The PDK used here is IHP SG13G2 with a modified .lib file: the timing, capacitance and power values were changed, while the .lef, .gds and wire RC files are unchanged. All results below are for the modified .lib, and differ from what the original PDK gives.

--- src/rtl/qar_spi_seq_arb.sv ---
// qar_spi_seq_arb
//   Round-robin bus-master sequencer that owns the qar_spi register port on
//   behalf of two requesters. It runs one 1-4 byte full-duplex transfer per
//   grant: it programs CS_SELECT and CTRL, then for each byte it polls STATUS
//   for tx_ready, writes TXDATA, polls for rx_ready and pops RXDATA. When the
//   transfer ends it returns the assembled RX word with a done/err pulse.
//
// Ports
//   clk, rst_n       clock, asynchronous active-low reset
//   req[1:0]         per-requester request, held until that requester's done
//   req_cs[7:0]      requester i chip-select one-hot in [4i+3:4i]
//   req_len[5:0]     requester i byte count in [3i+2:3i] (valid 1..4)
//   req_txd[63:0]    requester i TX bytes in [32i+31:32i], byte0 sent first
//   grant[1:0]       one-hot, acceptance through done cycle
//   done[1:0]        one-cycle completion pulse to the granted requester
//   err[1:0]         coincident with done when the transfer failed
//   rx_data[31:0]    received bytes, byte k in [8k+7:8k]
//   bus_write        SPI register write strobe
//   bus_read         SPI register read strobe
//   addr_word[5:0]   SPI register word address
//   wdata[31:0]      SPI write data
//   bus_rdata[31:0]  SPI read data, combinational with bus_read
//   spi_irq          reserved, unused
module qar_spi_seq_arb #(
   parameter int unsigned TIMEOUT = 4096,
   parameter logic [2:0]  MODE    = 3'b000
) (
   input  logic        clk,
   input  logic        rst_n,
   input  logic [1:0]  req,
   input  logic [7:0]  req_cs,
   input  logic [5:0]  req_len,
   input  logic [63:0] req_txd,
   output logic [1:0]  grant,
   output logic [1:0]  done,
   output logic [1:0]  err,
   output logic [31:0] rx_data,
   output logic        bus_write,
   output logic        bus_read,
   output logic [5:0]  addr_word,
   output logic [31:0] wdata,
   input  logic [31:0] bus_rdata,
   input  logic        spi_irq
);

   localparam logic [5:0]  A_CTRL   = 6'd0;
   localparam logic [5:0]  A_STATUS = 6'd1;
   localparam logic [5:0]  A_TXDATA = 6'd3;
   localparam logic [5:0]  A_RXDATA = 6'd4;
   localparam logic [5:0]  A_CS     = 6'd5;
   localparam logic [15:0] WAIT_LAST = 16'(TIMEOUT - 1);

   typedef enum logic [3:0] {
      S_IDLE,
      S_CHECK,
      S_WR_CS,
      S_WR_CTRL,
      S_POLL_TX,
      S_WR_TX,
      S_POLL_RX,
      S_RD_RX,
      S_FIN
   } state_t;

   state_t      state_q, state_d;
   logic [1:0]  grant_q, grant_d;
   logic        last_q,  last_d;
   logic [3:0]  cs_q,    cs_d;
   logic [2:0]  len_q,   len_d;
   logic [31:0] txd_q,   txd_d;
   logic [31:0] rx_q,    rx_d;
   logic [1:0]  idx_q,   idx_d;
   logic [15:0] wait_q,  wait_d;
   logic        fail_q,  fail_d;
   logic        win;

   // Only STATUS bits and the RX byte are consumed.
   logic unused_inputs;
   assign unused_inputs = ^{spi_irq, bus_rdata[31:8]};

   assign grant   = grant_q;
   assign rx_data = rx_q;

   always_ff @(posedge clk or negedge rst_n) begin
      if (!rst_n) begin
         state_q <= S_IDLE;
         grant_q <= '0;
         last_q  <= 1'b1;
         cs_q    <= '0;
         len_q   <= '0;
         txd_q   <= '0;
         rx_q    <= '0;
         idx_q   <= '0;
         wait_q  <= '0;
         fail_q  <= 1'b0;
      end else begin
         state_q <= state_d;
         grant_q <= grant_d;
         last_q  <= last_d;
         cs_q    <= cs_d;
         len_q   <= len_d;
         txd_q   <= txd_d;
         rx_q    <= rx_d;
         idx_q   <= idx_d;
         wait_q  <= wait_d;
         fail_q  <= fail_d;
      end
   end

   always_comb begin
      state_d   = state_q;
      grant_d   = grant_q;
      last_d    = last_q;
      cs_d      = cs_q;
      len_d     = len_q;
      txd_d     = txd_q;
      rx_d      = rx_q;
      idx_d     = idx_q;
      wait_d    = wait_q;
      fail_d    = fail_q;
      win       = 1'b0;
      bus_write = 1'b0;
      bus_read  = 1'b0;
      addr_word = '0;
      wdata     = '0;
      done      = '0;
      err       = '0;

      case (state_q)
         S_IDLE: begin
            if (|req) begin
               // On a tie the requester not granted last time wins.
               win     = (req == 2'b11) ? ~last_q : req[1];
               grant_d = win ? 2'b10 : 2'b01;
               last_d  = win;
               cs_d    = win ? req_cs[7:4]    : req_cs[3:0];
               len_d   = win ? req_len[5:3]   : req_len[2:0];
               txd_d   = win ? req_txd[63:32] : req_txd[31:0];
               rx_d    = '0;
               idx_d   = '0;
               fail_d  = 1'b0;
               state_d = S_CHECK;
            end
         end

         S_CHECK: begin
            if (len_q == 3'd0 || len_q > 3'd4 || cs_q == 4'd0) begin
               fail_d  = 1'b1;
               state_d = S_FIN;
            end else begin
               state_d = S_WR_CS;
            end
         end

         S_WR_CS: begin
            bus_write = 1'b1;
            addr_word = A_CS;
            wdata     = {28'b0, cs_q};
            state_d   = S_WR_CTRL;
         end

         S_WR_CTRL: begin
            bus_write = 1'b1;
            addr_word = A_CTRL;
            wdata     = {20'b0, 1'b0, len_q, 3'b0, 1'b0, MODE, 1'b1};
            wait_d    = '0;
            state_d   = S_POLL_TX;
         end

         S_POLL_TX: begin
            bus_read  = 1'b1;
            addr_word = A_STATUS;
            if (bus_rdata[2]) begin
               fail_d  = 1'b1;
               state_d = S_FIN;
            end else if (bus_rdata[0]) begin
               state_d = S_WR_TX;
            end else if (wait_q == WAIT_LAST) begin
               fail_d  = 1'b1;
               state_d = S_FIN;
            end else begin
               wait_d = wait_q + 16'd1;
            end
         end

         S_WR_TX: begin
            bus_write = 1'b1;
            addr_word = A_TXDATA;
            wdata     = {24'b0, txd_q[{idx_q, 3'b000} +: 8]};
            wait_d    = '0;
            state_d   = S_POLL_RX;
         end

         S_POLL_RX: begin
            bus_read  = 1'b1;
            addr_word = A_STATUS;
            if (bus_rdata[2]) begin
               fail_d  = 1'b1;
               state_d = S_FIN;
            end else if (bus_rdata[1]) begin
               state_d = S_RD_RX;
            end else if (wait_q == WAIT_LAST) begin
               fail_d  = 1'b1;
               state_d = S_FIN;
            end else begin
               wait_d = wait_q + 16'd1;
            end
         end

         S_RD_RX: begin
            bus_read  = 1'b1;
            addr_word = A_RXDATA;
            rx_d[{idx_q, 3'b000} +: 8] = bus_rdata[7:0];
            if ({1'b0, idx_q} == len_q - 3'd1) begin
               state_d = S_FIN;
            end else begin
               idx_d   = idx_q + 2'd1;
               wait_d  = '0;
               state_d = S_POLL_TX;
            end
         end

         S_FIN: begin
            done    = grant_q;
            err     = fail_q ? grant_q : 2'b00;
            grant_d = '0;
            state_d = S_IDLE;
         end

         default: state_d = S_IDLE;
      endcase
   end

endmodule

--- config.mk ---
export PLATFORM = ihp-sg13g2
export DESIGN_NAME = qar_spi_seq_arb
export DESIGN_NICKNAME = d
export VERILOG_FILES = /design/src/rtl/qar_spi_seq_arb.sv
export SDC_FILE = /design/constraint.sdc
export NUM_CORES = 1
export LEC_CHECK = 0
export ABC_CLOCK_PERIOD_IN_PS = 3200
export CAP_MARGIN = 20
export CORE_MARGIN = 20
export CORE_UTILIZATION = 55
export DETAILED_ROUTE_END_ITERATION = 6
export DONT_BUFFER_PORTS = 1
export LIB_FILES = /design/modified/sg13g2_stdcell_typ_1p20V_25C.lib
export PLACE_DENSITY = 0.73
export SLEW_MARGIN = 20
export SYNTH_ARGS = -nofsm -noshare
export SYNTH_HDL_FRONTEND = slang
export SYNTH_SLANG_ARGS = --single-unit
export TNS_END_PERCENT = 20
--- constraint.sdc ---
create_clock -name clk -period 3.2 [get_ports clk]
set_input_delay 0.48 -clock clk [delete_from_list [all_inputs] [get_ports clk]]
set_output_delay 0.48 -clock clk [all_outputs]
set_load 0.02 [all_outputs]
--- ihp-sg13g2_excerpts/config.mk ---
# Some lines of ihp-sg13g2/config.mk
# A value set with ?= is a default, which the design's own settings replace.
export DONT_USE_CELLS += \
sg13g2_lgcp_1 \
sg13g2_sighold \
sg13g2_slgcp_1 \
sg13g2_dfrbp_2
export MIN_ROUTING_LAYER    ?= Metal2
export MAX_ROUTING_LAYER    ?= Metal5
--- ihp-sg13g2_excerpts/tech.lef ---
# Some lines of ihp-sg13g2/lef/sg13g2_tech.lef
LAYER Metal2
  TYPE ROUTING ;
  DIRECTION VERTICAL ;
  PITCH 0.48 ;
  WIDTH 0.20 ;
END Metal2
LAYER Metal3
  TYPE ROUTING ;
  DIRECTION HORIZONTAL ;
  PITCH 0.42 ;
  WIDTH 0.20 ;
END Metal3
LAYER Metal4
  TYPE ROUTING ;
  DIRECTION VERTICAL ;
  PITCH 0.48 ;
  WIDTH 0.20 ;
END Metal4
LAYER Metal5
  TYPE ROUTING ;
  DIRECTION HORIZONTAL ;
  PITCH 0.42 ;
  WIDTH 0.20 ;
END Metal5
# Some lines of ihp-sg13g2/lef/sg13g2_stdcell.lef
SITE CoreSite
  CLASS CORE ;
  SIZE 0.48 BY 3.78 ;
END CoreSite
--- ihp-sg13g2_excerpts/setRC.tcl ---
# Some lines of ihp-sg13g2/setRC.tcl
# kohm/um and pF/um, for estimates until the routed wires are extracted.
set_layer_rc -layer Metal2 -resistance 2.53519E-03 -capacitance 1.69121E-04
set_layer_rc -layer Metal3 -resistance 1.54329E-03 -capacitance 1.82832E-04
set_layer_rc -layer Metal4 -resistance 6.31424E-04 -capacitance 1.66454E-04
set_layer_rc -layer Metal5 -resistance 6.84051E-04 -capacitance 8.57431E-05
set_wire_rc -signal -resistance 2.07259E-03 -capacitance 1.73072E-04
set_wire_rc -clock -resistance 2.48603E-03 -capacitance 1.44812E-04
--- ihp-sg13g2_excerpts/modified/cells.lib ---
/* modified .lib: these are not the original PDK's values */
/* Excerpt of the modified library that the flow read. It holds, for a selection of cell families,
   the type with the most instances after synthesis (run 1). It also covers part of the worst setup
   path after layout (run 1). Some of that path's arcs have their delay table, with only the index
   points near the path's slews and loads. Where several tables fit an arc's edges, the slowest sets
   its delay; tables that set no delay on this path are left out. Further tables are examples, with
   their first few index points only. Everything else is left out. */
/* /design/modified/sg13g2_stdcell_typ_1p20V_25C.lib (modified) */
library (sg13g2_stdcell_typ_1p20V_25C) {
  delay_model : table_lookup;
  capacitive_load_unit (1,pf);
  leakage_power_unit : "1pW";
  time_unit : "1ns";
  voltage_unit : "1V";
  nom_voltage : 1.2;
  power_lut_template (POWER_7x7ds1) {
    variable_1 : input_transition_time;
    variable_2 : total_output_net_capacitance;
  }
  lu_table_template (TIMING_DELAY_7x7ds1) {
    variable_1 : input_net_transition;
    variable_2 : total_output_net_capacitance;
  }
  power_lut_template (passive_POWER_7x1ds1) {
    variable_1 : input_transition_time;
  }
  cell (sg13g2_a21oi_1) {
    area : 9.072;
    cell_leakage_power : 143.096;
    pin (Y) {
      direction : "output";
      function : "!((A1*A2)+B1)";
    }
    pin (A1) {
      direction : "input";
      capacitance : 0.00304406;
    }
    pin (A2) {
      direction : "input";
      capacitance : 0.00307998;
    }
    pin (B1) {
      direction : "input";
      capacitance : 0.00290707;
    }
  }
  cell (sg13g2_a22oi_1) {
    area : 10.8486;
    pin (Y) {
      direction : "output";
      function : "!((A1*A2)+(B1*B2))";
      timing () {
        related_pin : "A2";
        timing_sense : negative_unate;
        timing_type : combinational;
        when : "(A1 * B1)";
        cell_rise (TIMING_DELAY_7x7ds1) {
          index_1 ("0.0186, 0.0966");
          index_2 ("0.001, 0.0234");
          values ( \
            "0.0663027, 0.207544", \
            "0.0987522, 0.244027" \
          );
        }
      }
    }
    pin (A1) {
      direction : "input";
      capacitance : 0.00313465;
    }
    pin (A2) {
      direction : "input";
      capacitance : 0.00312665;
    }
    pin (B1) {
      direction : "input";
      capacitance : 0.00306825;
    }
    pin (B2) {
      direction : "input";
      capacitance : 0.00304554;
    }
  }
  cell (sg13g2_and2_1) {
    area : 9.072;
    cell_leakage_power : 181.645;
    pin (X) {
      direction : "output";
      function : "(A*B)";
      timing () {
        related_pin : "A";
        timing_sense : positive_unate;
        timing_type : combinational;
        cell_rise (TIMING_DELAY_7x7ds1) {
          index_1 ("0.0966, 0.174");
          index_2 ("0.001, 0.0234");
          values ( \
            "0.112275, 0.191799", \
            "0.136357, 0.216822" \
          );
        }
      }
    }
    pin (A) {
      direction : "input";
      capacitance : 0.00264426;
    }
    pin (B) {
      direction : "input";
      capacitance : 0.00263756;
    }
  }
  cell (sg13g2_buf_1) {
    area : 7.2576;
    cell_leakage_power : 162.166;
    pin (X) {
      direction : "output";
      function : "A";
      timing () {
        related_pin : "A";
        timing_sense : positive_unate;
        timing_type : combinational;
        cell_rise (TIMING_DELAY_7x7ds1) {
          index_1 ("0.0186, 0.0966, 0.174, 0.3294, 0.6408");
          index_2 ("0.001, 0.0234, 0.039, 0.0648");
          values ( \
            "0.0437368, 0.101477, 0.139824, 0.203121", \
            "0.0730174, 0.131321, 0.16973, 0.232927", \
            "0.0913334, 0.150286, 0.188622, 0.251926", \
            "0.116959, 0.17838, 0.216644, 0.279661", \
            "0.151409, 0.219127, 0.257063, 0.320001" \
          );
        }
      }
    }
    pin (A) {
      direction : "input";
      capacitance : 0.00237656;
    }
  }
  cell (sg13g2_dfrbpq_1) {
    area : 48.9888;
    cell_leakage_power : 678.986;
    pin (Q) {
      direction : "output";
      function : "IQ";
      timing () {
        related_pin : "CLK";
        timing_sense : non_unate;
        timing_type : rising_edge;
        cell_fall (TIMING_DELAY_7x7ds1) {
          index_1 ("0.0186, 0.0966");
          index_2 ("0.0234, 0.039, 0.0648");
          values ( \
            "0.19448, 0.22667, 0.279799", \
            "0.229573, 0.261891, 0.314992" \
          );
        }
      }
    }
    pin (CLK) {
      direction : "input";
      capacitance : 0.00299125;
      internal_power () {
        rise_power (passive_POWER_7x1ds1) {
          index_1 ("0.0186, 0.0966, 0.174");
          values ( \
            "0.0101631, 0.00980766, 0.00983195" \
          );
        }
      }
    }
    pin (D) {
      direction : "input";
      capacitance : 0.00153319;
    }
    pin (RESET_B) {
      direction : "input";
      capacitance : 0.00549359;
    }
    ff (IQ,IQN) {
      clear : "RESET_B'";
      clocked_on : "CLK";
      next_state : "D";
    }
  }
  cell (sg13g2_inv_1) {
    area : 5.4432;
    cell_leakage_power : 59.853;
    pin (Y) {
      direction : "output";
      function : "!(A)";
      timing () {
        related_pin : "A";
        timing_sense : negative_unate;
        timing_type : combinational;
        cell_rise (TIMING_DELAY_7x7ds1) {
          index_1 ("0.0186, 0.0966");
          index_2 ("0.001, 0.0234");
          values ( \
            "0.0250889, 0.103574", \
            "0.0485967, 0.155402" \
          );
        }
      }
    }
    pin (A) {
      direction : "input";
      capacitance : 0.00338359;
    }
  }
  cell (sg13g2_mux4_1) {
    area : 38.1024;
    cell_leakage_power : 334.782;
    pin (X) {
      direction : "output";
      function : "(A0*(!S0*!S1))+(A1*(S0*!S1))+(A2*(!S0*S1))+(A3*(S0*S1))";
      timing () {
        related_pin : "A0";
        timing_sense : positive_unate;
        timing_type : combinational;
        cell_rise (TIMING_DELAY_7x7ds1) {
          index_1 ("0.0186, 0.0966, 0.174");
          index_2 ("0.001, 0.0234, 0.039");
          values ( \
            "0.125119, 0.197629, 0.238549", \
            "0.155106, 0.227739, 0.268675", \
            "0.180183, 0.253679, 0.294633" \
          );
        }
      }
    }
    pin (A0) {
      direction : "input";
      capacitance : 0.00303282;
    }
    pin (A1) {
      direction : "input";
      capacitance : 0.00300812;
    }
    pin (A2) {
      direction : "input";
      capacitance : 0.00303134;
    }
    pin (A3) {
      direction : "input";
      capacitance : 0.00309866;
    }
    pin (S0) {
      direction : "input";
      capacitance : 0.00899117;
    }
    pin (S1) {
      direction : "input";
      capacitance : 0.00546967;
    }
  }
  cell (sg13g2_nand2_1) {
    area : 7.2576;
    cell_leakage_power : 55.247;
    pin (Y) {
      direction : "output";
      function : "!(A*B)";
      timing () {
        related_pin : "A";
        timing_sense : negative_unate;
        timing_type : combinational;
        cell_fall (TIMING_DELAY_7x7ds1) {
          index_1 ("0.0966, 0.174");
          index_2 ("0.001, 0.0234");
          values ( \
            "0.0841606, 0.263302", \
            "0.104579, 0.319905" \
          );
        }
      }
      internal_power () {
        related_pin : "B";
        rise_power (POWER_7x7ds1) {
          index_1 ("0.0186, 0.0966");
          index_2 ("0.001, 0.0234");
          values ( \
            "0.00118925, 0.0012792", \
            "0.00109625, 0.00119621" \
          );
        }
      }
    }
    pin (A) {
      direction : "input";
      capacitance : 0.00378057;
    }
    pin (B) {
      direction : "input";
      capacitance : 0.00390134;
    }
  }
  cell (sg13g2_nor2_1) {
    area : 7.2576;
    cell_leakage_power : 101.996;
    pin (Y) {
      direction : "output";
      function : "!(A+B)";
      timing () {
        related_pin : "B";
        timing_sense : negative_unate;
        timing_type : combinational;
        cell_rise (TIMING_DELAY_7x7ds1) {
          index_1 ("0.3294, 0.6408, 1.263");
          index_2 ("0.0234, 0.039");
          values ( \
            "0.403966, 0.542251", \
            "0.524243, 0.69516", \
            "0.689396, 0.910014" \
          );
        }
      }
    }
    pin (A) {
      direction : "input";
      capacitance : 0.00392248;
    }
    pin (B) {
      direction : "input";
      capacitance : 0.00376559;
    }
  }
  cell (sg13g2_o21ai_1) {
    area : 9.072;
    cell_leakage_power : 179.829;
    pin (Y) {
      direction : "output";
      function : "!((A1+A2)*B1)";
      timing () {
        related_pin : "A1";
        timing_sense : negative_unate;
        timing_type : combinational;
        cell_rise (TIMING_DELAY_7x7ds1) {
          index_1 ("0.0186, 0.0966, 0.174");
          index_2 ("0.001, 0.0234");
          values ( \
            "0.0568153, 0.190083", \
            "0.0810461, 0.217627", \
            "0.0968014, 0.2412" \
          );
        }
      }
      internal_power () {
        related_pin : "B1";
        rise_power (POWER_7x7ds1) {
          index_1 ("0.0186, 0.0966");
          index_2 ("0.001, 0.0234");
          values ( \
            "0.00134639, 0.00175468", \
            "0.00122446, 0.00156704" \
          );
        }
      }
    }
    pin (A1) {
      direction : "input";
      capacitance : 0.00364127;
    }
    pin (A2) {
      direction : "input";
      capacitance : 0.00360785;
    }
    pin (B1) {
      direction : "input";
      capacitance : 0.0034664;
    }
  }
  cell (sg13g2_or2_1) {
    area : 9.072;
    pin (X) {
      direction : "output";
      function : "(A+B)";
      timing () {
        related_pin : "B";
        timing_sense : positive_unate;
        timing_type : combinational;
        cell_fall (TIMING_DELAY_7x7ds1) {
          index_1 ("0.0966, 0.174");
          index_2 ("0.001, 0.0234, 0.039");
          values ( \
            "0.105, 0.163423, 0.195624", \
            "0.125174, 0.184946, 0.217354" \
          );
        }
      }
    }
    pin (A) {
      direction : "input";
      capacitance : 0.00343156;
    }
    pin (B) {
      direction : "input";
      capacitance : 0.003193;
    }
  }
  cell (sg13g2_or4_1) {
    area : 14.5152;
    cell_leakage_power : 172.512;
    pin (X) {
      direction : "output";
      function : "(A+B+C+D)";
    }
    pin (A) {
      direction : "input";
      capacitance : 0.00359711;
    }
    pin (B) {
      direction : "input";
      capacitance : 0.00347104;
    }
    pin (C) {
      direction : "input";
      capacitance : 0.0034255;
    }
    pin (D) {
      direction : "input";
      capacitance : 0.00331138;
    }
  }
  cell (sg13g2_tielo) {
    area : 7.2576;
    cell_leakage_power : 77.5163;
    pin (L_LO) {
      direction : "output";
      function : "0";
    }
  }
  cell (sg13g2_xnor2_1) {
    area : 14.5152;
    cell_leakage_power : 149.971;
    pin (Y) {
      direction : "output";
      function : "!(A^B)";
      timing () {
        related_pin : "A";
        timing_sense : non_unate;
        timing_type : combinational;
        cell_rise (TIMING_DELAY_7x7ds1) {
          index_1 ("0.0186, 0.0966, 0.174");
          index_2 ("0.001, 0.0234");
          values ( \
            "0.0500444, 0.171502", \
            "0.0753828, 0.201096", \
            "0.0911234, 0.226658" \
          );
        }
      }
    }
    pin (A) {
      direction : "input";
      capacitance : 0.00663371;
    }
    pin (B) {
      direction : "input";
      capacitance : 0.00600421;
    }
  }
}
The following results are with the modified .lib, not the original.
Word-level counts from Yosys, hierarchy flattened
Cells that the tools add are included.
{ "totals": {"elab_cells": 103, "out_inout_bits": 78, "inputBits": 115, "reg_bits": 97} }
{ "op_classes": {"eq_ne": 20, "n_bitwise": 1, "n_mux": 44, "magnitude_cmp": 1, "n_reduce_logical": 20, "n_addsub": 4, "n_shift": 3} }
{ "op_table": {"columns": ["operator", "count"], "rows": [
  ["2-to-1 mux 16 bit", 6],
  ["2-to-1 mux 32 bit", 2],
  ["one-hot mux 16 bit (4 select lines)", 1],
  ["one-hot mux 32 bit (2 select lines)", 1],
  ["2-to-1 mux 4 bit", 9],
  ["one-hot mux 11 bit (3 select lines)", 1],
  ["bitwise mux 32 bit", 1],
  ["one-hot mux 4 bit (8 select lines)", 1],
  ["variable shift 8 x 7 -> 32 bit (first input constant)", 1],
  ["indexed part select 32 x 6 -> 8 bit", 1],
  ["indexed part select 8 x 7 -> 32 bit", 1],
  ["adder 16 x 1 -> 16 bit (second input constant)", 1],
  ["equality test 16 x 12 -> 1 bit (second input constant)", 1],
  ["equality test 4 x 3 -> 1 bit (second input constant)", 4],
  ["2-to-1 mux 2 bit", 7],
  ["!= test 2 bit (second input constant)", 7],
  ["one-hot mux 3 bit (4 select lines)", 1],
  ["2-to-1 mux 1 bit", 10],
  ["equality test 4 x 2 -> 1 bit (second input constant)", 2],
  ["zero test 4 bit", 2],
  ["one-hot mux 2 bit (2 select lines)", 2],
  ["nonzero test 4 bit", 2],
  ["negation 5 -> 7 bit", 1],
  ["!= test 3 bit (second input constant)", 2],
  ["other kinds (19)", 26]
]} }

Logic depth before layout (Yosys ltp)
Gate-level depths: netlist (run 1).
{ "depth": {"ltp_word": 5, "mapped_depth": 10, "depth_no_buf": 6} }

Worst setup path after synthesis (run 1)
No wires, ideal clock.
{ "synth_path": {"path_type": "in2reg", "startpoint": "input port bus_rdata[2]", "endpoint": "register wait_q[14]", "t_arrival_ns": 1.747, "setup_time_ns": 0.117, "stages": 7, "n_path_buf": 1, "t_required_ns": 3.083, "slack_ns": 1.337, "path_cell_list": "buf_1 > a21oi_1 > nand2_1 > a21oi_1 > nand4_1 > nand3b_1 > o21ai_1"} }
{ "synth_via": {"elab_chain_len": 2, "elab_cells_between_ends": 3, "classes_between": "2 x eq/ne; 1 x reduce/logical"} }
{ "synth_lines": {"columns": ["element", "line_no", "source"], "rows": [
  ["from (decl)", "42", "input logic [31:0] bus_rdata,"],
  ["!= test 2 bit (no line)", null, null],
  ["AND reduction 6 bit (no line) *", null, null],
  ["to (signal assigned)", "105", "wait_q <= wait_d;"],
  ["to (decl)", "73", "logic [15:0] wait_q, wait_d;"]
]} }
Mark *: on every way between the ends. The rest lies on a longest branch, timed or not.
A chain may end at the register's enable or synchronous reset.

Final worst setup path (run 1)
{ "layout_path": {"startpoint": "register state_q[3]", "endpoint": "register wait_q[2]"} }
{ "layout_via": {"elab_chain_len": 4, "elab_cells_between_ends": 14, "classes_between": "10 x eq/ne; 1 x mux; 3 x reduce/logical"} }
{ "layout_lines": {"columns": ["element", "line_no", "source"], "rows": [
  ["from (decl)", "65", "state_t state_q, state_d;"],
  ["from (signal assigned)", "97", "state_q <= state_d;"],
  ["equality test 4 x 3 -> 1 bit / equality test 4 x 2 -> 1 bit (equally long branches)", "129", "case (state_q)"],
  ["OR reduction 2 bit (no line)", null, null],
  ["nonzero test 4 bit (no line)", null, null],
  ["AND reduction 6 bit (no line)", null, null]
]} }
Parallel ways exist; a longest one is shown, timed or not.

The excerpt's cells in the synthesized netlist (run 1)
{ "synth_cells_by_type": {"columns": ["lib_cell", "count", "total_area_um2"], "rows": [
  ["dfrbpq_1", 97, 4751.9],
  ["nand2_1", 96, 696.7],
  ["o21ai_1", 92, 834.6],
  ["buf_1", 70, 508.0],
  ["a21oi_1", 63, 571.5],
  ["and2_1", 56, 508.0],
  ["inv_1", 30, 163.3],
  ["nor2_1", 27, 196.0],
  ["a22oi_1", 24, 260.4],
  ["mux4_1", 8, 304.8],
  ["or4_1", 4, 58.1],
  ["or2_1", 4, 36.3],
  ["xnor2_1", 2, 29.0],
  ["tielo", 1, 7.3],
  ["other types (19)", 64, 736.6],
  ["all cells", 638, 9662.6]
]} }

Cell delays on the worst setup path of the routed design (run 1)
Loads are pin plus wire capacitance. Wire resistance can move a delay away from a plain table lookup.
{ "layout_launch": {"path_type": "reg2reg", "launch_clk_at_ns": 0.2952} }
{ "layout_arcs": {"columns": ["lib_cell", "arc", "edge_in_out", "wire_delay_in_ns", "input_transition_ns", "load_pF", "arc_delay_ns"], "rows": [
  ["dfrbpq_1", "CLK -> Q", "rise -> fall", 0.0000, 0.0322, 0.0367, 0.2277],
  ["nand2b_1", "A_N -> Y", "fall -> fall", 0.0006, 0.1094, 0.0460, 0.4574],
  ["nor2_1", "B -> Y", "fall -> rise", 0.0005, 0.4259, 0.0296, 0.4996],
  ["buf_1", "A -> X", "rise -> rise", 0.0004, 0.4308, 0.0347, 0.2189],
  ["and2_1", "A -> X", "rise -> rise", 0.0007, 0.1310, 0.0149, 0.1724],
  ["buf_1", "A -> X", "rise -> rise", 0.0002, 0.0835, 0.0466, 0.1826],
  ["nand2_1", "A -> Y", "rise -> fall", 0.0013, 0.1711, 0.0094, 0.1839],
  ["or2_1", "B -> X", "fall -> fall", 0.0001, 0.1397, 0.0057, 0.1285],
  ["a22oi_1", "A2 -> Y", "fall -> rise", 0.0000, 0.0333, 0.0022, 0.0803]
]} }
{ "layout_capture": {"t_arrival_ns": 2.4504, "t_required_ns": 3.3793, "slack_ns": 0.9289} }

The following results are with the modified .lib, not the original.
==> results of run 1 <==
power by group through the flow:
stage	combinational (W)	clock, W	sequential, W
after floorplan	0.000806	0	0.00204
after global placement	0.000947	0	0.00212
after detailed placement	0.000974	0	0.00213
after CTS	0.000980	0.000711	0.00212
after global routing	0.00110	0.000756	0.00214
final	0.000979	0.000697	0.00211
Yosys cell counts (2+ instances only):
master    instances  area share, %
buf_1            70            5.3
mux2_1            4           0.75
nand3b_1          3           0.39
nand2_1          96            7.2
nor4_2            3           0.68
a22oi_1          24            2.7
mux4_1            8            3.2
nor3_1            8           0.75
nand4_1           5           0.56
nor4_1            3           0.34
nand3_1          13            1.2
and2_1           56            5.3
o21ai_1          92            8.6
xnor2_1           2           0.30
nor2b_1           4           0.38
nand2b_1          8           0.75
dfrbpq_1         97             49
or4_1             4           0.60
and3_1            3           0.39
inv_1            30            1.7
a21oi_1          63            5.9
and4_1            2           0.30
or2_1             4           0.38
nor2_1           27            2.0
final timing paths:
| path | startpoint | to | slack (ns) | depth (start not counted) |
|---|---|---|---|---|
| max | state_q[3] | wait_q[2] | 0.93 | 8 |
| min | wait_q[8] | wait_q[8] | 0.28 | 1 |
| max reg2reg | state_q[3] | wait_q[2] | 0.93 | 8 |
| min reg2reg | wait_q[8] | wait_q[8] | 0.28 | 1 |
| max in group asynchronous | rst_n | wait_q[5] | 2.84 | 0 |
| min in group asynchronous | rst_n | txd_q[21] | 0.29 | 0 |
stage by stage:
step                      hold WS [ns]  power [W]  std cells
after CTS                        0.272    0.00381        671
after global routing             0.259    0.00399        671
after detailed placement         0.272    0.00311        639
after global placement           0.267    0.00307        639
final                            0.279    0.00379        671
after floorplan                  0.253    0.00284        661
cells by family (layout without fill, tap and decap cells):
group | count (synthesis) | after routing | synth area share [%]
AND/OR/NAND/NOR | 244 | 244 | 22.0
AO/OA/AOI/OAI | 180 | 180 | 17.4
buffers and inverters | 101 | 111 | 7.04
flip-flops | 97 | 97 | 49.2
multiplexers | 12 | 12 | 3.91
XOR/XNOR | 3 | 3 | 0.451
other | 1 | 24 | 0.0751
worst reg2reg max path: cells and delay by family, from the launching register on:
family / cells / stage delay (ns)
buffers and inverters: 2 / 0.40
flip-flops: 1 / 0.23
AO/OA/AOI/OAI: 1 / 0.08
AND/OR/NAND/NOR: 5 / 1.45
state kept, by name, indices dropped and copies added, names as in the netlist:
| name | cells |
|---|---|
| rx_data | 32 |
| txd_q | 32 |
| wait_q | 16 |
| cs_q | 4 |
| state_q | 4 |
| len_q | 3 |
| grant | 2 |
| idx_q | 2 |
| fail_q | 1 |
| last_q | 1 |
layer usage:
metal / vias to the layer above / GRT usage, %
Metal1: 2256 / -
Metal2: 2034 / 24.7
Metal3: 121 / 13.9
Metal4: 2 / 0.0774
Metal5: - / 0
area by class of cell:
cell class              instances  area (um^2)  share of cell area (%)
flip-flops and latches         97         4750                    46.9
multi-input cells             439         4220                    41.6
clock buffers                  17          392                    3.86
repair buffers                 49          356                    3.51
tie cells                      24          174                    1.72
inverters                      30          163                    1.61
clock inverters                15         81.6                   0.805
==> run_results.csv, run 1 <==
group,metric,value,unit
timing,min_period_over_period,71.0,%
timing,worst_pin_slew,0.555,ns
grt,grt_use_total,9.34,%
drt,first_pass_iters,4,
drt,drtIter0Drc,249,
synthesis,synth.avg_cell_area,15.1,um^2
grt,grt_start_max_net_pins,98,
flow_run,cap_viol_max_count,0,
timing,grt_setup_unrepaired,"false",
pwr,p_per_area,374,nW/um^2
setup_path,path_buf_inv,2,
timing,tns,0,ns
setup_path,crit_required,3.38,ns
pwr,intPower,0.00260,W
setup_path,arrival,2.45,ns
drt,wl_metal4,724,um
setup_path,crit_slowest_cell,"nor2_1",
final_layout,drive_above_1_share,3.58,%
timing,final-hold-violation-count,0,
clock_tree,h-tree-depth,4,
setup_path,max_stage_delay,0.50,ns
setup_path,path_cells,"nand2b_1 -> nor2_1 -> buf_1 -> and2_1 -> buf_1 -> nand2_1 -> or2_1 -> a22oi_1",
grt,grt_pass1_vias,4341,
drt,drc,0,
grt,grt_pass1_wl,30700,um
setup_path,cp_top_family,"simple AND/OR/NAND/NOR gates",
drt,wirelength_metal2,11300,um
pwr,max-vdd-ir-drop,7380,uV
place,gp_congestion,0.605,
clock_tree,postCtsSetupBuffers,0,
floorplanning,rows,34,
grt,antenna_found_initial,0,
final_layout,fin_nets,773,
floorplanning,die_area,29800,um^2
timing,drv_slew,0,
synthesis,synth_area,9660,um^2
timing,finalCriticalPeriod,2.27,ns
setup_path,crit_fanout,8,
floorplanning,boundaryPins,193,
drt,via_per_inst,6.58,
pwr,sequentialPowerShare,55.8,%
hold_path,hold_path_class,"reg2reg",
timing,fmax,0.440,GHz
final_layout,syn_to_final_growth,4.96,%
synthesis,ys_seq_area_share,49.2,%
synthesis,synth_flop_cell,"dfrbpq_1",
final_layout,antenna_cells,0,
clock_tree,cts-resized-gates,0,
synthesis,ys_warn_count,1,
setup_path,critPathLaunchType,"flip-flop",
pwr,leakage,630,nW
setup_path,endpoint_kind,"flip-flop",
final_layout,post-route-util,59.8,%
timing,worst_slack,0.929,ns
floorplanning,start_util,57.0,%
pwr,pwr-share-clk,18.4,%
setup_path,crit_type,"reg2reg",
clock_tree,clkSinkCount,97,
timing,setup_viol,0,
clock_tree,clock_path_buffers,2,
final_layout,layout_common_cells,"97 x dfrbpq_1, 96 x nand2_1, 92 x o21ai_1",
clock_tree,clk_latency,0.30,ns
drt,totalWireLength,20500,um
run_status,status,"finished with violations",
clock_tree,tritoncts,"built",
floorplanning,die_h,173,um
floorplanning,fp.dieW,173,um
clock_tree,clockRootBuffer,"buf_4",
synthesis,syn-instance-count,638,
place,dp_hpwl,16200,um
final_layout,final_common_cell,"dfrbpq_1",
timing,slew_headroom,77.9,%
drt,wl_metal3,8500,um
run_status,violations,"fanout limit",
floorplanning,taps,0,
drt,highest_layer,"Metal5",
timing,drv_fanout,1,
final_layout,design_area,10100,um^2
drt,via_count,4413,
drt,ant_nets,0,
pwr,swShare,31.4,%
synthesis,synth_seq_cells,97,
clock_tree,cts_buffers,17,
clock_tree,path_clk_slew,0.03,ns
floorplanning,fp.coreArea,17000,um^2
place,dpl_cell_area,9670,um^2
drt,wl_per_cell,30.6,um
synthesis,ys_types,33,
setup_path,cp_common_cell,"buf_1",
timing,skew,0.00504,ns
place,io_buffers,0,
place,place_ws,0.982,ns
pwr,p_comb_share,25.8,%
pwr,p_switching,0.00119,W
final_layout,nFillCells,881,
grt,grt-ovfl-total,0,
clock_tree,hold_buffers,0,
No activity file was read; power rests on OpenSTA's default activity.
==> run 2, diff against run 1 <==
ABC_CLOCK_PERIOD_IN_PS = 2300   (was 3200)
clock period = 2.3 ns   (was 3.2 ns; I/O delays follow)
The following results are with the modified .lib, not the original.
==> run_results.csv, run 2 (synthesis gave the netlist of run 1 again) <==
group,metric,value,unit
timing,hold_slack,0.156,ns
pwr,p_switching,0.00167,W
drt,via_per_inst,6.42,
pwr,swShare,31.5,%
clock_tree,cts-resized-gates,0,
clock_tree,postCtsSetupBuffers,0,
final_layout,syn_to_final_growth,5.65,%
setup_path,endpoint_kind,"primary output",
floorplanning,die_h,173,um
grt,grt_use_total,9.20,%
clock_tree,clk_latency,0.30,ns
final_layout,fin_nets,782,
timing,worst_pin_slew,0.505,ns
timing,drv_fanout,1,
final_layout,final_common_cell,"dfrbpq_1",
setup_path,reg2regPathDepth,6,
clock_tree,path_clk_slew,0.03,ns
drt,totalWireLength,20600,um
final_layout,layout_common_cells,"97 x dfrbpq_1, 96 x nand2_1, 92 x o21ai_1",
grt,grt_pass1_wl,30300,um
place,dp_hpwl,16400,um
pwr,sequentialPowerShare,55.4,%
place,io_buffers,0,
floorplanning,rows,34,
pwr,p_comb_share,26.5,%
run_status,violations,"fanout limit",
timing,finalCriticalPeriod,2.06,ns
timing,drv_slew,0,
place,place_inst,648,
clock_tree,clkSinkCount,97,
clock_tree,clock_path_buffers,2,
floorplanning,fp.coreArea,17000,um^2
run_status,status,"finished with violations",
setup_path,crit_fanout,7,
drt,ant_nets,0,
floorplanning,fp.dieW,173,um
clock_tree,hold_buffers,0,
timing,final-hold-violation-count,0,
floorplanning,taps,0,
pwr,leakage,615,nW
timing,fmax,0.485,GHz
drt,drtIter0Drc,194,
pwr,pwr-share-clk,18.1,%
drt,first_pass_iters,4,
setup_path,arrival,1.72,ns
pwr,p_per_area,520,nW/um^2
hold_path,hold_path_class,"in2async",
clock_tree,cts_buffers,17,
flow_run,cap_viol_max_count,0,
clock_tree,tritoncts,"built",
timing,setup_viol,0,
timing,slew_headroom,79.9,%
grt,grt-ovfl-total,0,
place,dpl_cell_area,9740,um^2
drt,via_count,4367,
setup_path,crit_type,"reg2out",
final_layout,fin_cells,680,
final_layout,design_area,10200,um^2
clock_tree,h-tree-depth,4,
timing,skew,0.00458,ns
setup_path,crit_required,1.96,ns
place,gp_congestion,0.600,
floorplanning,start_util,57.0,%
floorplanning,boundaryPins,193,
clock_tree,clockRootBuffer,"buf_4",
grt,grt_start_max_net_pins,98,
timing,min_period_over_period,89.7,%
pwr,max-vdd-ir-drop,3770,uV
drt,wl_per_cell,30.3,um
drt,drc,0,
pwr,intPower,0.00363,W
grt,grt_pass1_vias,4320,
timing,grt_setup_unrepaired,"false",
setup_path,critPathLaunchType,"flip-flop",
timing,tns,0,ns
final_layout,antenna_cells,0,
final_layout,drive_above_1_share,3.68,%
grt,antenna_found_initial,0,
floorplanning,die_area,29800,um^2
run 2: cell count changes in the layout (fill, tap and decap cells not counted), sizes merged:
cell and change:
buf +9
run 2: cell type report:
| class | count | area (um^2) |
|---|---|---|
| fillers | 908 | 6760 |
| repair buffers | 58 | 423 |
| flip-flops and latches | 97 | 4750 |
| inverters | 30 | 163 |
| tie cells | 24 | 174 |
| clock buffers | 17 | 392 |
| multi-input cells | 439 | 4220 |
| clock inverters | 15 | 81.6 |
run 2: power groups by stage:
| stage | sequential (W) | combinational, W | clock, W |
|---|---|---|---|
| finish | 0.00294 | 0.00141 | 0.000962 |
| global route | 0.00296 | 0.00156 | 0.00105 |
| CTS | 0.00293 | 0.00140 | 0.000980 |
| detailed placement | 0.00296 | 0.00139 | 0 |
| global placement | 0.00294 | 0.00135 | 0 |
| floorplan | 0.00283 | 0.00112 | 0 |
run 2: final timing paths:
path / endpoint / slack [ns] / startpoint
setup / recovery: err[0] / 0.24 / state_q[1]
hold / removal: txd_q[20] / 0.16 / rst_n
setup reg to reg: wait_q[14] / 0.36 / wait_q[7]
hold reg to reg: wait_q[8] / 0.30 / wait_q[8]
max in group asynchronous: state_q[1] / 2.08 / rst_n
min in group clk: rx_data[22] / 0.16 / bus_rdata[6]
run 2: metrics by stage:
stage	utilization (%)	total power [W]	worst slack, ns
floorplan	-	0.00396	0.561
global placement	57.4	0.00429	0.514
detailed placement	57.4	0.00435	0.397
CTS	60.2	0.00531	0.236
global route	60.2	0.00557	0.133
finish	60.2	0.00530	0.237
run 2: per-layer routing:
layer | vias to the layer above | global-route usage, % | routed length (um) | part of all wire, %
Metal1 | 2284 | - | - | -
Metal2 | 2014 | 25.0 | 11700 | 57
Metal3 | 69 | 13.2 | 8390 | 41
Metal4 | 0 | 0 | 460 | 2.2
Metal5 | - | 0 | 0 | 0
run 2: critical path: stages, from the launching register on:
cell and delay [ns]:
dfrbpq_1 0.19, buf_1 0.14, nor3_1 0.46, and3_1 0.40, and2_1 0.23
==> run 3, diff against run 2 <==
GPL_TIMING_DRIVEN = 0   (was unset)
The following results are with the modified .lib, not the original.
==> run_results.csv, run 3 (synthesis gave the netlist of run 1 again) <==
group,metric,value,unit
timing,final-hold-violation-count,0,
clock_tree,clockRootBuffer,"buf_4",
place,gp_congestion,0.618,
setup_path,critPathLaunchType,"flip-flop",
floorplanning,start_util,57.0,%
setup_path,endpoint_kind,"flip-flop",
run_status,status,"finished with violations",
clock_tree,clock_path_buffers,2,
setup_path,arrival,2.37,ns
floorplanning,die_area,29800,um^2
drt,via_per_inst,6.42,
hold_path,hold_path_class,"in2async",
floorplanning,fp.dieW,173,um
setup_path,crit_slowest_cell,"nand4_1",
setup_path,crit_type,"reg2reg",
setup_path,max_stage_delay,0.59,ns
pwr,intPower,0.00367,W
floorplanning,boundaryPins,193,
setup_path,crit_required,2.49,ns
grt,grt_start_max_net_pins,98,
place,dpl_cell_area,10100,um^2
clock_tree,clk_latency,0.30,ns
timing,drv_fanout,1,
drt,totalWireLength,22300,um
timing,fmax,0.459,GHz
pwr,pwr-share-clk,17.9,%
timing,slew_headroom,74.3,%
grt,grt-ovfl-total,0,
pwr,max-vdd-ir-drop,7370,uV
clock_tree,path_clk_slew,0.03,ns
clock_tree,clkSinkCount,97,
drt,via_count,4666,
timing,tns,0,ns
clock_tree,tritoncts,"built",
timing,setup_viol,0,
final_layout,final_common_cell,"buf_1",
place,io_buffers,0,
drt,wl_per_cell,30.7,um
final_layout,antenna_cells,0,
final_layout,syn_to_final_growth,9.63,%
grt,grt_use_total,9.98,%
grt,grt_pass1_vias,4622,
clock_tree,cts_buffers,17,
drt,drtIter0Drc,283,
grt,antenna_found_initial,0,
timing,worst_pin_slew,0.645,ns
final_layout,design_area,10600,um^2
pwr,swShare,32.6,%
timing,grt_setup_unrepaired,"true",
place,dp_hpwl,17500,um
drt,drc,0,
timing,skew,0.00386,ns
final_layout,layout_common_cells,"104 x buf_1, 97 x dfrbpq_1, 95 x nand2_1",
setup_path,crit_fanout,6,
timing,min_period_over_period,94.8,%
floorplanning,fp.coreArea,17000,um^2
pwr,p_comb_share,28.8,%
final_layout,fin_nets,829,
drt,ant_nets,0,
pwr,p_per_area,515,nW/um^2
timing,finalCriticalPeriod,2.18,ns
floorplanning,rows,34,
pwr,leakage,593,nW
clock_tree,h-tree-depth,4,
setup_path,path_cells,"nand4_1 -> nor4_2 -> nor2_2 -> nor2_1 -> nor4_1 -> mux2_1",
pwr,p_switching,0.00178,W
timing,drv_slew,0,
final_layout,drive_above_1_share,4.68,%
floorplanning,taps,0,
floorplanning,die_h,173,um
flow_run,cap_viol_max_count,0,
pwr,sequentialPowerShare,53.2,%
drt,first_pass_iters,4,
grt,grt_pass1_wl,32700,um
run_status,violations,"fanout limit",
[run 3: changes by cell type in the layout (fill, tap and decap cells not counted)]
cell     change
nor3_1       -1
nand2_1      -1
nor2_1       -6
nor2_2       +6
nand2_2      +1
nor3_2       +1
nor4_1       -1
nor4_2       +1
buf_1       +47
[run 3: area by class of cell]
type	instances	area, um^2
Buffer	71	517
Clock buffer	17	392
Clock inverter	15	81.6
Fill cell	885	6370
Inverter	30	163
Multi-Input combinational cell	439	4270
Sequential cell	97	4750
Tie cell	24	174
Timing Repair Buffer	34	247
[run 3: timing repair]
action                     in CTS  in global routing
hold buffers                    0                  0
cloned                          0                  0
gates resized for setup         5                  4
pin swaps                       0                  1
setup buffers                   0                  0
setup endpoints to repair       4                 44
[run 3: through the flow]
step           std cells  util, %  power, W  hold WS, ns  setup slack (ns)
2_1_floorplan        661        -   0.00396        0.253             0.561
3_3_place_gp         661     57.9   0.00431        0.264             0.255
3_5_place_dp         692     59.3   0.00445        0.274            0.0487
4_1_cts              724     62.2   0.00544        0.141            0.0304
5_1_grt              727     62.4   0.00573        0.124           -0.0151
6_report             727     62.4   0.00545        0.154             0.120
[run 3: critical path: cells and delay by family (launching register included)]
family / cells / cell delay (ns)
and+or+nand+nor: 5 / 1.71
DFF: 1 / 0.22
muxes: 1 / 0.14
[run 3: worst paths after layout]
kind                               from           to  slack [ns]  depth (start not counted)
min                               rst_n    txd_q[21]        0.15                          0
max in group asynchronous         rst_n    wait_q[1]        2.11                          0
max                           wait_q[5]    wait_q[3]        0.12                          6
max reg2reg                   wait_q[5]    wait_q[3]        0.12                          6
min in group clk           bus_rdata[4]  rx_data[20]        0.15                          2
min reg2reg                   wait_q[8]    wait_q[8]        0.28                          1
[run 3: power groups by stage]
| stage | Clock [W] | Sequential [W] | Combinational (W) |
|---|---|---|---|
| after floorplan | 0 | 0.00283 | 0.00112 |
| after global placement | 0 | 0.00291 | 0.00140 |
| after detailed placement | 0 | 0.00292 | 0.00152 |
| after CTS | 0.000995 | 0.00290 | 0.00155 |
| after global routing | 0.00106 | 0.00293 | 0.00174 |
| final | 0.000978 | 0.00290 | 0.00157 |
[run 3: layer usage]
| layer | vias up | wire [um] | track usage, % |
|---|---|---|---|
| Metal4 | 0 | 882 | 0.108 |
| Metal3 | 133 | 9060 | 14.6 |
| Metal2 | 2153 | 12400 | 26.6 |
| Metal1 | 2380 | - | - |
| Metal5 | - | 0 | 0 |
